## src/rtl/regfile_ctrl_pkg.sv

```systemverilog
// Shared sizing constants for the register-file write-port controller.
package regfile_ctrl_pkg;

   localparam int unsigned REG_AW       = 3;
   localparam int unsigned REG_DW       = 16;
   localparam int unsigned NREGS        = 2 ** REG_AW;
   localparam int unsigned NREQ_DEFAULT = 3;
   // Pointer value after reset, so that requester 0 is searched first.
   localparam int unsigned RR_RESET_PTR = NREQ_DEFAULT - 1;

   // Width of a binary requester index for n requesters.
   function automatic int unsigned idx_width(input int unsigned n);
      return (n > 1) ? $clog2(n) : 1;
   endfunction

endpackage

```

## src/rtl/regfile_wb_scheduler_rr_arbiter.sv

```systemverilog
// Combinational round-robin arbiter: search starts at ptr+1 and wraps modulo N.
module rr_arbiter
   import regfile_ctrl_pkg::*;
#(
   parameter int unsigned N  = 3,
   parameter int unsigned IW = idx_width(N)
) (
   input  logic [N-1:0]  req,
   input  logic [IW-1:0] ptr,
   output logic [N-1:0]  gnt,
   output logic [IW-1:0] gnt_idx
);

   logic [IW-1:0] idx;

   // Walk candidates from lowest to highest priority; the last hit is the winner.
   always_comb begin
      gnt     = '0;
      gnt_idx = '0;
      idx     = '0;
      for (int k = int'(N); k >= 1; k--) begin
         idx = IW'((int'(ptr) + k) % int'(N));
         if (req[idx]) begin
            gnt     = N'(1) << idx;
            gnt_idx = idx;
         end
      end
   end

endmodule

```

## src/rtl/regfile_wb_scheduler.sv

```systemverilog
// Write-port scheduler: round-robin writeback arbitration, busy scoreboard,
// RAW stall and destination allocation for the 8x16 register file.
module regfile_wb_scheduler
   import regfile_ctrl_pkg::*;
#(
   parameter int unsigned NREQ = NREQ_DEFAULT,
   parameter int unsigned DW   = REG_DW,
   parameter int unsigned AW   = REG_AW
) (
   input  logic                 clock,
   input  logic                 reset,
   input  logic [NREQ-1:0]      req_valid,
   output logic [NREQ-1:0]      req_ready,
   input  logic [NREQ*AW-1:0]   req_dr,
   input  logic [NREQ*DW-1:0]   req_data,
   input  logic                 alloc_valid,
   input  logic [AW-1:0]        alloc_dr,
   output logic                 alloc_ready,
   input  logic [AW-1:0]        src1,
   input  logic [AW-1:0]        src2,
   input  logic                 use_src1,
   input  logic                 use_src2,
   output logic                 stall,
   output logic                 write_en,
   output logic [AW-1:0]        dr,
   output logic [DW-1:0]        Wrdata,
   output logic [(2**AW)-1:0]   busy,
   output logic                 orphan_err
);

   localparam int unsigned NR = 2 ** AW;
   localparam int unsigned IW = idx_width(NREQ);
   localparam logic [IW-1:0] PTR_RST = IW'(NREQ - 1);

   logic [IW-1:0] ptr;
   logic [IW-1:0] gnt_idx;
   logic          accept;
   logic          alloc_fire;
   logic [AW-1:0] win_dr;
   logic [DW-1:0] win_data;
   logic [NR-1:0] busy_next;

   rr_arbiter #(.N(NREQ), .IW(IW)) u_arb (
      .req     (req_valid),
      .ptr     (ptr),
      .gnt     (req_ready),
      .gnt_idx (gnt_idx)
   );

   // Winner payload, alloc handshake and RAW stall.
   always_comb begin
      accept      = |req_valid;
      win_dr      = req_dr[int'(gnt_idx)*AW +: AW];
      win_data    = req_data[int'(gnt_idx)*DW +: DW];
      alloc_ready = alloc_valid & ~busy[alloc_dr];
      alloc_fire  = alloc_valid & alloc_ready;
      stall       = (use_src1 & busy[src1]) | (use_src2 & busy[src2]);
   end

   // Scoreboard update: writeback clears, allocation sets.
   always_comb begin
      busy_next = busy;
      if (accept) begin
         busy_next[win_dr] = 1'b0;
      end
      if (alloc_fire) begin
         busy_next[alloc_dr] = 1'b1;
      end
   end

   // Write-port register, RR pointer, scoreboard and sticky orphan flag.
   always_ff @(posedge clock) begin
      if (reset) begin
         write_en   <= 1'b0;
         dr         <= '0;
         Wrdata     <= '0;
         ptr        <= PTR_RST;
         busy       <= '0;
         orphan_err <= 1'b0;
      end else begin
         busy <= busy_next;
         if (accept) begin
            write_en <= 1'b1;
            dr       <= win_dr;
            Wrdata   <= win_data;
            ptr      <= gnt_idx;
            if (!busy[win_dr]) begin
               orphan_err <= 1'b1;
            end
         end else begin
            write_en <= 1'b0;
         end
      end
   end

endmodule
```

## config.mk

```make
export PLATFORM = ihp-sg13g2
export DESIGN_NAME = regfile_wb_scheduler
export DESIGN_NICKNAME = d
export VERILOG_FILES = /design/src/rtl/regfile_ctrl_pkg.sv /design/src/rtl/regfile_wb_scheduler_rr_arbiter.sv /design/src/rtl/regfile_wb_scheduler.sv
export SDC_FILE = /design/constraint.sdc
export NUM_CORES = 1
export LEC_CHECK = 0
export BUFFER_PORTS_ARGS = -buffer_cell sg13g2_buf_2
export CORE_MARGIN = 35
export CORE_UTILIZATION = 45
export DETAILED_ROUTE_END_ITERATION = 8
export HOLD_SLACK_MARGIN = 0.1
export PLACE_DENSITY = 0.78
export SLEW_MARGIN = 10
export SYNTH_ARGS = -nofsm -noshare
export SYNTH_HDL_FRONTEND = slang
export SYNTH_SLANG_ARGS = --single-unit
```

## constraint.sdc

```tcl
create_clock -name clock -period 1.43 [get_ports clock]
set_clock_uncertainty 0.1 [all_clocks]
set_input_delay 0.2145 -clock clock [delete_from_list [all_inputs] [get_ports clock]]
set_output_delay 0.2145 -clock clock [all_outputs]
set_load 0.01 [all_outputs]
```

==> run metrics, run 1 <==
CP Launch Type=flip-flop; Top Ports=between 100 and 150; Worst Tran Pin Value=0.2398 ns; max-cap violations=0; placed instance count=410; Post-Route WL=around 12 mm; DR vias/cell=between 5 and 6; worst path bufs/invs=2; crit path max fanout=6; Levels on crit path=9; initial cell density of the core=0.4821; Clock Latency Late Sink=0.22 ns; Vert. Die Dim=~160 um; Fmax=657.9 MHz; GR Util All Layers=0.05870; core area=~8000 um^2; Pwr per Cell Area=394.1 nW/um^2; Final ANT Viol Nets=0; worst reg-to-reg setup slack=-0.09 ns; commonest non-fill, non-tap cells in the layout=114 x buf_2, 44 x nand2_1, 41 x buf_1, 37 x mux2_1; worst path required time=1.42 ns; ratio of cells with drive above 1 in the final layout=0.3349; Syn Std Cell Area=3863 um^2; final cell count without fillers=430; routed vias=2,284; Crit. Startpoint=ptr[1]; RR Endpoint=busy[5]; Crit-path slowest cell=dfrbpq_2; final worst-path cycle share=1.063; CP Cell Sequence=and2_1 > a221oi_1 > buf_2 > and2_1 > o21ai_1 > buf_2 > nand2b_1 > o21ai_1 > a21oi_1; delay-heaviest family, CP=compound AO/OA/AOI/OAI gates; Synth warnings=1; CTS tree=built; crit path DAT=1.51 ns; # fillers=391; Crit path largest cell delay=between 0.2 and 0.25 ns; FF+latch count, synth=31; Max Buffers Root-to-Sink=2; VDD IR max=4.549 mV; Yosys cell types=28; Final Net Count=505; vias in the first global route=2,317; max_slew headroom=0.9044; drt pass-1 iters=4; clock slew at reported path FFs=approximately 0.04 ns; IO Port Bufs=around 110; post-synth top area cell=dfrbpq_1; gpl congestion=0.5979; grt total ovfl=0; sequential-to-total area share from yosys stat=0.3932; worst slack, placed=-0.1499 ns; status=finished with violations; CTS root buffer=buf_4; max-fanout violation count=0; unrepaired setup endpoints after global routing=yes; cell count after synthesis=240; Clock Sink Count=31; Final min period=1.520 ns; worst reg2reg path startpoint=ptr[1]; Tapcells=0; DIE AREA=26,460 um^2; Setup crit end=busy[5]; critical path class=reg -> reg; r2r worst-path depth=9; Leak=0.1846 uW; drt wl/cell=27.34 um; largest net degree at the start of global routing=9; top cells by area, synth=dfrbpq_1 39%, mux2_1 17%, nand2_1 8.3%, a21oi_1 8.0%, mux4_1 5.9%; Final Hold Viols=0; cts bufs inserted=9; fin. max-slew vios=0; share of the synthesized area in the top cell type=0.3932; Synth-to-Final Area Change=46.97%; 1st-iter DRT viols=128; Worst Slack Setup Final=-0.08991 ns; dpl hpwl=9.942 mm; first-pass GRT wire length=16.78 mm; std cell rows=23; kind of end point of the critical path=flip-flop; most common cell after layout, fill and taps aside=buf_2; initial antenna violation count=0; Synth Area per Inst=16.10 um^2; DIE WIDTH=162.7 um; htree depth=3; number of diodes=0; failing checks=setup timing; Setup violations, final=18; DRC Markers=0; worst hold path type=in -> reg
[tightest hold or removal path, stage by stage]
cell	delay, ns
buf_2	0.10
nand3_1	0.06
a21oi_1	0.05
[cells in the mapped netlist]
cell type	number
nand2b_1	7
a21oi_1	34
or2_1	3
and2_1	2
nand4_1	1
buf_4	2
nand2_1	44
a21oi_2	1
nand3_1	4
a221oi_1	4
mux4_1	6
nand2b_2	1
nor2b_2	1
dfrbpq_1	31
nor2b_1	5
o21ai_1	18
mux2_2	1
nor2_1	7
a21o_1	2
buf_1	8
mux2_1	37
nor3_1	1
a22oi_1	2
nand2_2	1
inv_1	11
buf_2	4
tiehi	1
buf_8	1
[stage by stage]
stage          hold slack [ns]  total power (uW)    util  TNS, ns  cell area, um^2
2_1_floorplan           0.1985              1561       -  -0.6104             4086
3_3_place_gp            0.1810              1763  0.6646   -2.008             5325
3_5_place_dp            0.1857              1776  0.6646   -3.041             5325
4_1_cts                 0.1176              2249  0.7011  -0.3436             5617
5_1_grt                 0.1350              2340  0.7086   -2.989             5677
6_report                0.1343              2238  0.7086  -0.6133             5677
[logic make-up (layout without fill, tap and decap cells)]
kind of cell	after synthesis	in the layout	share of synthesized area
simple gates	77	77	0.1602
mux	44	44	0.2381
compound gates	61	61	0.1531
flops	31	31	0.3932
other cells	1	31	0.001879
buf+inv	26	186	0.05355
[area by class of cell]
type,instances,area [um^2],area share
flip-flops and latches,31,1524,0.2685
repair buffers,165,1579,0.2780
clock buffers,9,130.6,0.02301
tie cells,31,225.0,0.03963
multi-input cells,182,2152,0.3790
clock inverters,1,5.443,0.0009588
inverters,11,61.69,0.01087
[flip-flops by register name, summed over array words and instances (netlist names)]
signal,flops
dr,3
orphan_err,1
Wrdata,16
ptr,2
write_en,1
busy,8
[report_power, final]
group / internal (uW) / switching (uW)
sequential: 1250 / 24.5
clock: 232 / 204
combinational: 305 / 226
total: 1780 / 454
[worst min path at each step]
stage          cells past startpoint  slack [ns]         end        start
5_1_grt                            3        0.13     busy[6]  alloc_dr[2]
3_3_place_gp                       2        0.18   Wrdata[7]    Wrdata[7]
6_report                           3        0.13     busy[6]  alloc_dr[2]
2_1_floorplan                      2        0.20   Wrdata[0]    Wrdata[0]
3_5_place_dp                       2        0.19  Wrdata[14]   Wrdata[14]
4_1_cts                            3        0.12     busy[3]  alloc_dr[1]
[metal layers]
| layer | GRT usage | vias to the layer above | wire length [um] |
|---|---|---|---|
| Metal5 | 0 | - | 0 |
| Metal4 | 0 | 0 | 294 |
| Metal3 | 0.09339 | 55 | 5374 |
| Metal2 | 0.1470 | 1008 | 6089 |
| Metal1 | - | 1221 | - |
[timing repair]
action | 4_1_cts | 5_1_grt
hold buffers | 2 | 0
endpoints found under the setup margin | 24 | 28
setup buffers | 4 | 6
pin swaps | 8 | 8
gates resized for setup | 11 | 8
endpoints found under the hold margin | 4 | 0
(Power assumes the default switching activity.)
==> run 2, diff against run 1 <==
RECOVER_POWER = 100   (was unset)
==> run 2 against run 1 <==
The run still ends with setup timing unresolved. Design area down 1.1%. Sequential share of layout area rose by 0.29 points. Non-clock buffer count stayed put. Highest routed layer unchanged. First-iteration DRC count increased by 3.9%. Largest power group unchanged. Fmax increased by 0.27%. Critical endpoint unchanged.
==> run metrics, run 2 (same netlist as run 1, synthesis figures left out) <==
ratio of cells with drive above 1 in the final layout=0.2651; Top Ports=about 110; max-fanout violation count=0; VDD IR max=4.210 mV; crit path max fanout=6; drt pass-1 iters=4; Clock Sink Count=31; Clock Latency Late Sink=0.22 ns; Top reg by flops=Wrdata; DIE AREA=26,460 um^2; Pwr per Cell Area=396.4 nW/um^2; DRC Markers=0; number of diodes=0; Largest regs=Wrdata (16), busy (8), dr (3); kind of end point of the critical path=flip-flop; max_slew headroom=0.9046; Final Hold Viols=0; dpl hpwl=9.942 mm; r2r worst-path depth=9; gpl congestion=0.5979; vias in the first global route=2,317; clock slew at reported path FFs=0.04 ns; DR vias/cell=5.305; largest net degree at the start of global routing=9; Fmax=about 660 MHz; core area=approximately 8000 um^2; initial antenna violation count=0; Tapcells=0; most common cell after layout, fill and taps aside=buf_2; Synth-to-Final Area Change=45.42%; DR WL Metal4=about 310 um; IO Port Bufs=107; unrepaired setup endpoints after global routing=yes; worst hold path type=in -> reg; CP Launch Type=flip-flop; Fin Hold WS=0.1340 ns; routed vias=2,281; GR Util All Layers=0.05870; CTS root buffer=buf_4; htree depth=3; max FFs per register=16; Worst Tran Pin Value=0.2393 ns; Post-Route WL=between 10 and 15 mm; crit path DAT=approximately 1.5 ns; final worst-path cycle share=1.060; status=finished with violations; Worst Slack Setup Final=-0.08583 ns; Leak=between 0.15 and 0.2 uW; Setup violations, final=18; cts bufs inserted=9; CTS tree=built; Final ANT Viol Nets=0; Final Net Count=505; Metal3 Routed Length=~5.3 mm; drt wl/cell=27.24 um; initial cell density of the core=0.4821; first-pass GRT wire length=16.78 mm; fin. max-slew vios=0; failing checks=setup timing; max-cap violations=0; std cell rows=23; commonest non-fill, non-tap cells in the layout=85 x buf_2, 71 x buf_1, 44 x nand2_1, 37 x mux2_1; 1st-iter DRT viols=133; Hold Path Stages=3; Metal2 wire length=around 6.1 mm; Final min period=1.516 ns; grt total ovfl=0; DIE WIDTH=162.7 um; critical path class=reg -> reg; Final Util=0.7011; Vert. Die Dim=162.7 um; Power Total=~2200 uW; Max Buffers Root-to-Sink=2; worst path required time=1.42 ns
[run 2: changes by cell type in the layout (fill, tap and decap cells not counted)]
cell	delta
buf_1	+30
buf_2	-29
buf_4	-1
[run 2: worst max-delay path, stage by stage (launching register included)]
cell      delay [ns]
dfrbpq_2        0.22
and2_1          0.11
a221oi_1        0.07
buf_2           0.12
and2_1          0.09
o21ai_1         0.21
buf_2           0.17
nand2b_1        0.10
o21ai_1         0.12
a21oi_1         0.08
[run 2: metal layers]
metal	global-route usage	part of all wire	vias to the layer above
Metal1	-	-	1222
Metal2	0.1470	0.52	1001
Metal3	0.09339	0.46	58
Metal4	0	0.027	0
Metal5	0	0	-
[run 2: final cells by class]
class | instances | area, um^2
sequential | 31 | 1524
timing repair buffer | 165 | 1519
clock inverter | 1 | 5.443
clock buffer | 9 | 130.6
fill | 400 | 2395
tie | 31 | 225.0
multi-input combinational | 182 | 2152
inverter | 11 | 61.69
[run 2: path summary, 6_finish.rpt]
| check | startpoint | to | slack, ns |
|---|---|---|---|
| worst min-delay path | alloc_dr[2] | busy[6] | 0.13 |
| worst max-delay path | ptr[1] | busy[5] | -0.09 |
| worst min register to register | Wrdata[4] | Wrdata[4] | 0.19 |
| worst max register to register | ptr[1] | busy[5] | -0.09 |
[run 2: per-stage QoR]
stage               TNS [ns]  cells  worst slack [ns]  instance area [um^2]
floorplan            -0.6104    270           -0.1096                  4086
global placement      -2.008    410           -0.1212                  5325
detailed placement    -3.041    410           -0.1499                  5325
CTS                  -0.3436    426          -0.06019                  5617
global route          -3.095    430           -0.1770                  5617
finish               -0.6146    430          -0.08583                  5617
[run 2: timing repair]
item / in CTS / in global routing
pin swaps: 8 / 8
gates resized for setup: 11 / 8
cloned: 0 / 0
setup endpoints to repair: 24 / 28
setup buffers: 4 / 6
hold buffers: 2 / 0
endpoints found under the hold margin: 4 / 0
[run 2: power by group]
part / total [uW] / switching (uW) / internal (uW)
Clock: 438 / 206 / 232
Combinational: 518 / 226 / 292
Sequential: 1270 / 23.6 / 1250
==> run 3, diff against run 2 <==
ABC_AREA = 1   (was unset)
CAP_MARGIN = 20   (was unset)
==> run 3 against run 2 <==
The flow still finishes with violations (setup timing). Sequential power is essentially flat. Sequential share of layout area shrank 1.7 points. Global-route usage grew 0.38 points. Fmax shrank 2.3%. Wire length grew 11%. Register-to-register slack lost 0.04 ns. Count of clock-buffer cells in the layout is the same. Combinational power grew 42%. Largest cell class unchanged. Critical path type unchanged. Die area shrank 0.13%. Design area grew 6.5%. First-iteration DRC count grew 16%. Power grew 11%. Highest routed layer unchanged.
==> run metrics, run 3 <==
Main synth FF type=dfrbpq_1; final cell count without fillers=525; max FFs per register=16; Top Ports=108; Fmax=644.6 MHz; 1st-iter DRT viols=approximately 150; CTS root buffer=buf_4; Power Total=around 2500 uW; initial cell density of the core=0.4810; Worst Slack Setup Final=-0.1214 ns; GR Util All Layers=0.06247; unrepaired setup endpoints after global routing=yes; cts bufs inserted=9; drt pass-1 iters=4; VDD IR max=around 3.6 mV; Clock Sink Count=31; synth cell count leaders=56 x inv_1, 56 x o21ai_1, 45 x nand2_1; Post-Route WL=12.96 mm; dpl hpwl=10.60 mm; sequential-to-total area share from yosys stat=0.3941; Syn Std Cell Area=3854 um^2; share of the synthesized area in the top cell type=0.3941; number of diodes=0; post-synth top area cell=dfrbpq_1; IO Port Bufs=around 110; r2r worst-path depth=13; crit path DAT=1.54 ns; top cells by area, synth=dfrbpq_1 39%, o21ai_1 13%, a21oi_1 9.2%, nand2_1 8.5%, inv_1 7.9%; multi-input logic area=1987 um^2; status=finished with violations; clock slew at reported path FFs=0.04 ns; DRC Markers=0; gpl congestion=0.5986; DIE WIDTH=roughly 160 um; most common cell after layout, fill and taps aside=buf_2; max-cap violations=0; core area=8012 um^2; ratio of cells with drive above 1 in the final layout=0.2571; worst hold path type=in -> reg; placed instance count=between 400 and 500; Tapcells=0; DIE AREA=26,420 um^2; FF+latch count, synth=31; Synth Area per Inst=12.08 um^2; largest net degree at the start of global routing=9; Vert. Die Dim=162.5 um; Synth-to-Final Area Change=55.23%; grt total ovfl=0; worst path required time=1.42 ns; drt wl/cell=between 20 and 25 um; max_slew headroom=0.9408; critical path class=reg -> reg; Leak=about 0.17 uW; Synth warnings=1; Final min period=1.551 ns; fin. max-slew vios=0; CTS tree=built; commonest non-fill, non-tap cells in the layout=82 x buf_2, 77 x buf_1, 56 x o21ai_1, 55 x inv_1, 38 x nand2_1; failing checks=setup timing; cell count after synthesis=319; worst slack, placed=-0.1182 ns; Sequential Area=1522 um^2; kind of end point of the critical path=flip-flop; Worst Tran Pin Value=0.1485 ns; Yosys cell types=22; first-pass GRT wire length=approximately 18 mm; Max Buffers Root-to-Sink=2; Top reg by flops=Wrdata; Clock Latency Late Sink=~0.22 ns; Largest regs=Wrdata (16), busy (8), dr (3); vias in the first global route=2,653; std cell rows=23; routed vias=about 2,700; initial antenna violation count=0; # fillers=388; final worst-path cycle share=1.085; htree depth=3; Hold Path Stages=3; Final Hold Viols=0; Final Net Count=600; DR vias/cell=5.131; Pwr per Cell Area=413.5 nW/um^2; CP Launch Type=flip-flop; max-fanout violation count=0; Final ANT Viol Nets=0; Setup violations, final=10; crit path max fanout=6
-- run 3: changes by cell type in the layout (fill, tap and decap cells not counted), sizes merged, moves of 7 or more --
cell	delta
nand3	+24
o21ai	+38
nor3	+9
nand2b	+7
mux2	-38
buf	+11
inv	+48
-- run 3: where the power goes --
group | internal (uW) | switching, uW
Clock | 232 | 205
Sequential | 1270 | 26.5
Combinational | 367 | 370
-- run 3: worst max-delay path, cell delays in order (launching register included) --
cell	delay, ns
dfrbpq_2	0.21
inv_2	0.04
nand2_2	0.03
nand3_1	0.11
buf_2	0.12
nand2_2	0.07
buf_8	0.09
nand3_1	0.10
nand2_2	0.10
buf_1	0.10
nand2_2	0.06
buf_2	0.08
o21ai_1	0.12
a21oi_1	0.09
-- run 3: final cells by class --
cell class,instances,share of cell area
sequential,31,0.2545
timing repair buffer,176,0.2960
inverter,59,0.05702
multi-input combinational,218,0.3321
clock buffer,9,0.02184
tie,31,0.03761
clock inverter,1,0.0009099
-- run 3: worst paths after layout --
| kind | from | to | slack [ns] |
|---|---|---|---|
| worst max register to register | ptr[0] | busy[3] | -0.12 |
| worst min register to register | Wrdata[10] | Wrdata[10] | 0.19 |
| worst min-delay path | alloc_dr[0] | busy[3] | 0.12 |
| worst max-delay path | ptr[0] | busy[3] | -0.12 |
-- run 3: repair_timing --
item	4_1_cts	5_1_grt
hold buffers	1	1
endpoints found under the hold margin	2	1
setup buffers	7	13
resized for setup	13	38
endpoints found under the setup margin	11	29
pin swaps	7	21
-- run 3: cell families (layout without fill, tap and decap cells) --
group / count (synthesis) / in the layout / synth area share
flip-flops: 31 / 31 / 0.3941
AND/OR/NAND/NOR: 122 / 122 / 0.2717
buffers and inverters: 69 / 245 / 0.1055
other: 1 / 31 / 0.001883
AO/OA/AOI/OAI: 96 / 96 / 0.2269
-- run 3: metrics by stage --
step                  util  setup TNS (ns)  instance area [um^2]  hold slack [ns]
global route        0.7466          -1.849                  5982           0.1066
finish              0.7466         -0.5979                  5982           0.1231
floorplan                -               0                  4072           0.1935
detailed placement  0.6653         -0.9046                  5331           0.1833
CTS                 0.6997        -0.05104                  5607           0.1013
global placement    0.6653         -0.2910                  5331           0.1773
-- run 3: layer usage --
layer   vias up  routed length [um]  global-route usage
Metal2     1178                6681              0.1481
Metal3       69                5931              0.1058
Metal5        -                   0                   0
Metal1     1447                   -                   -
Metal4        0                 345                   0
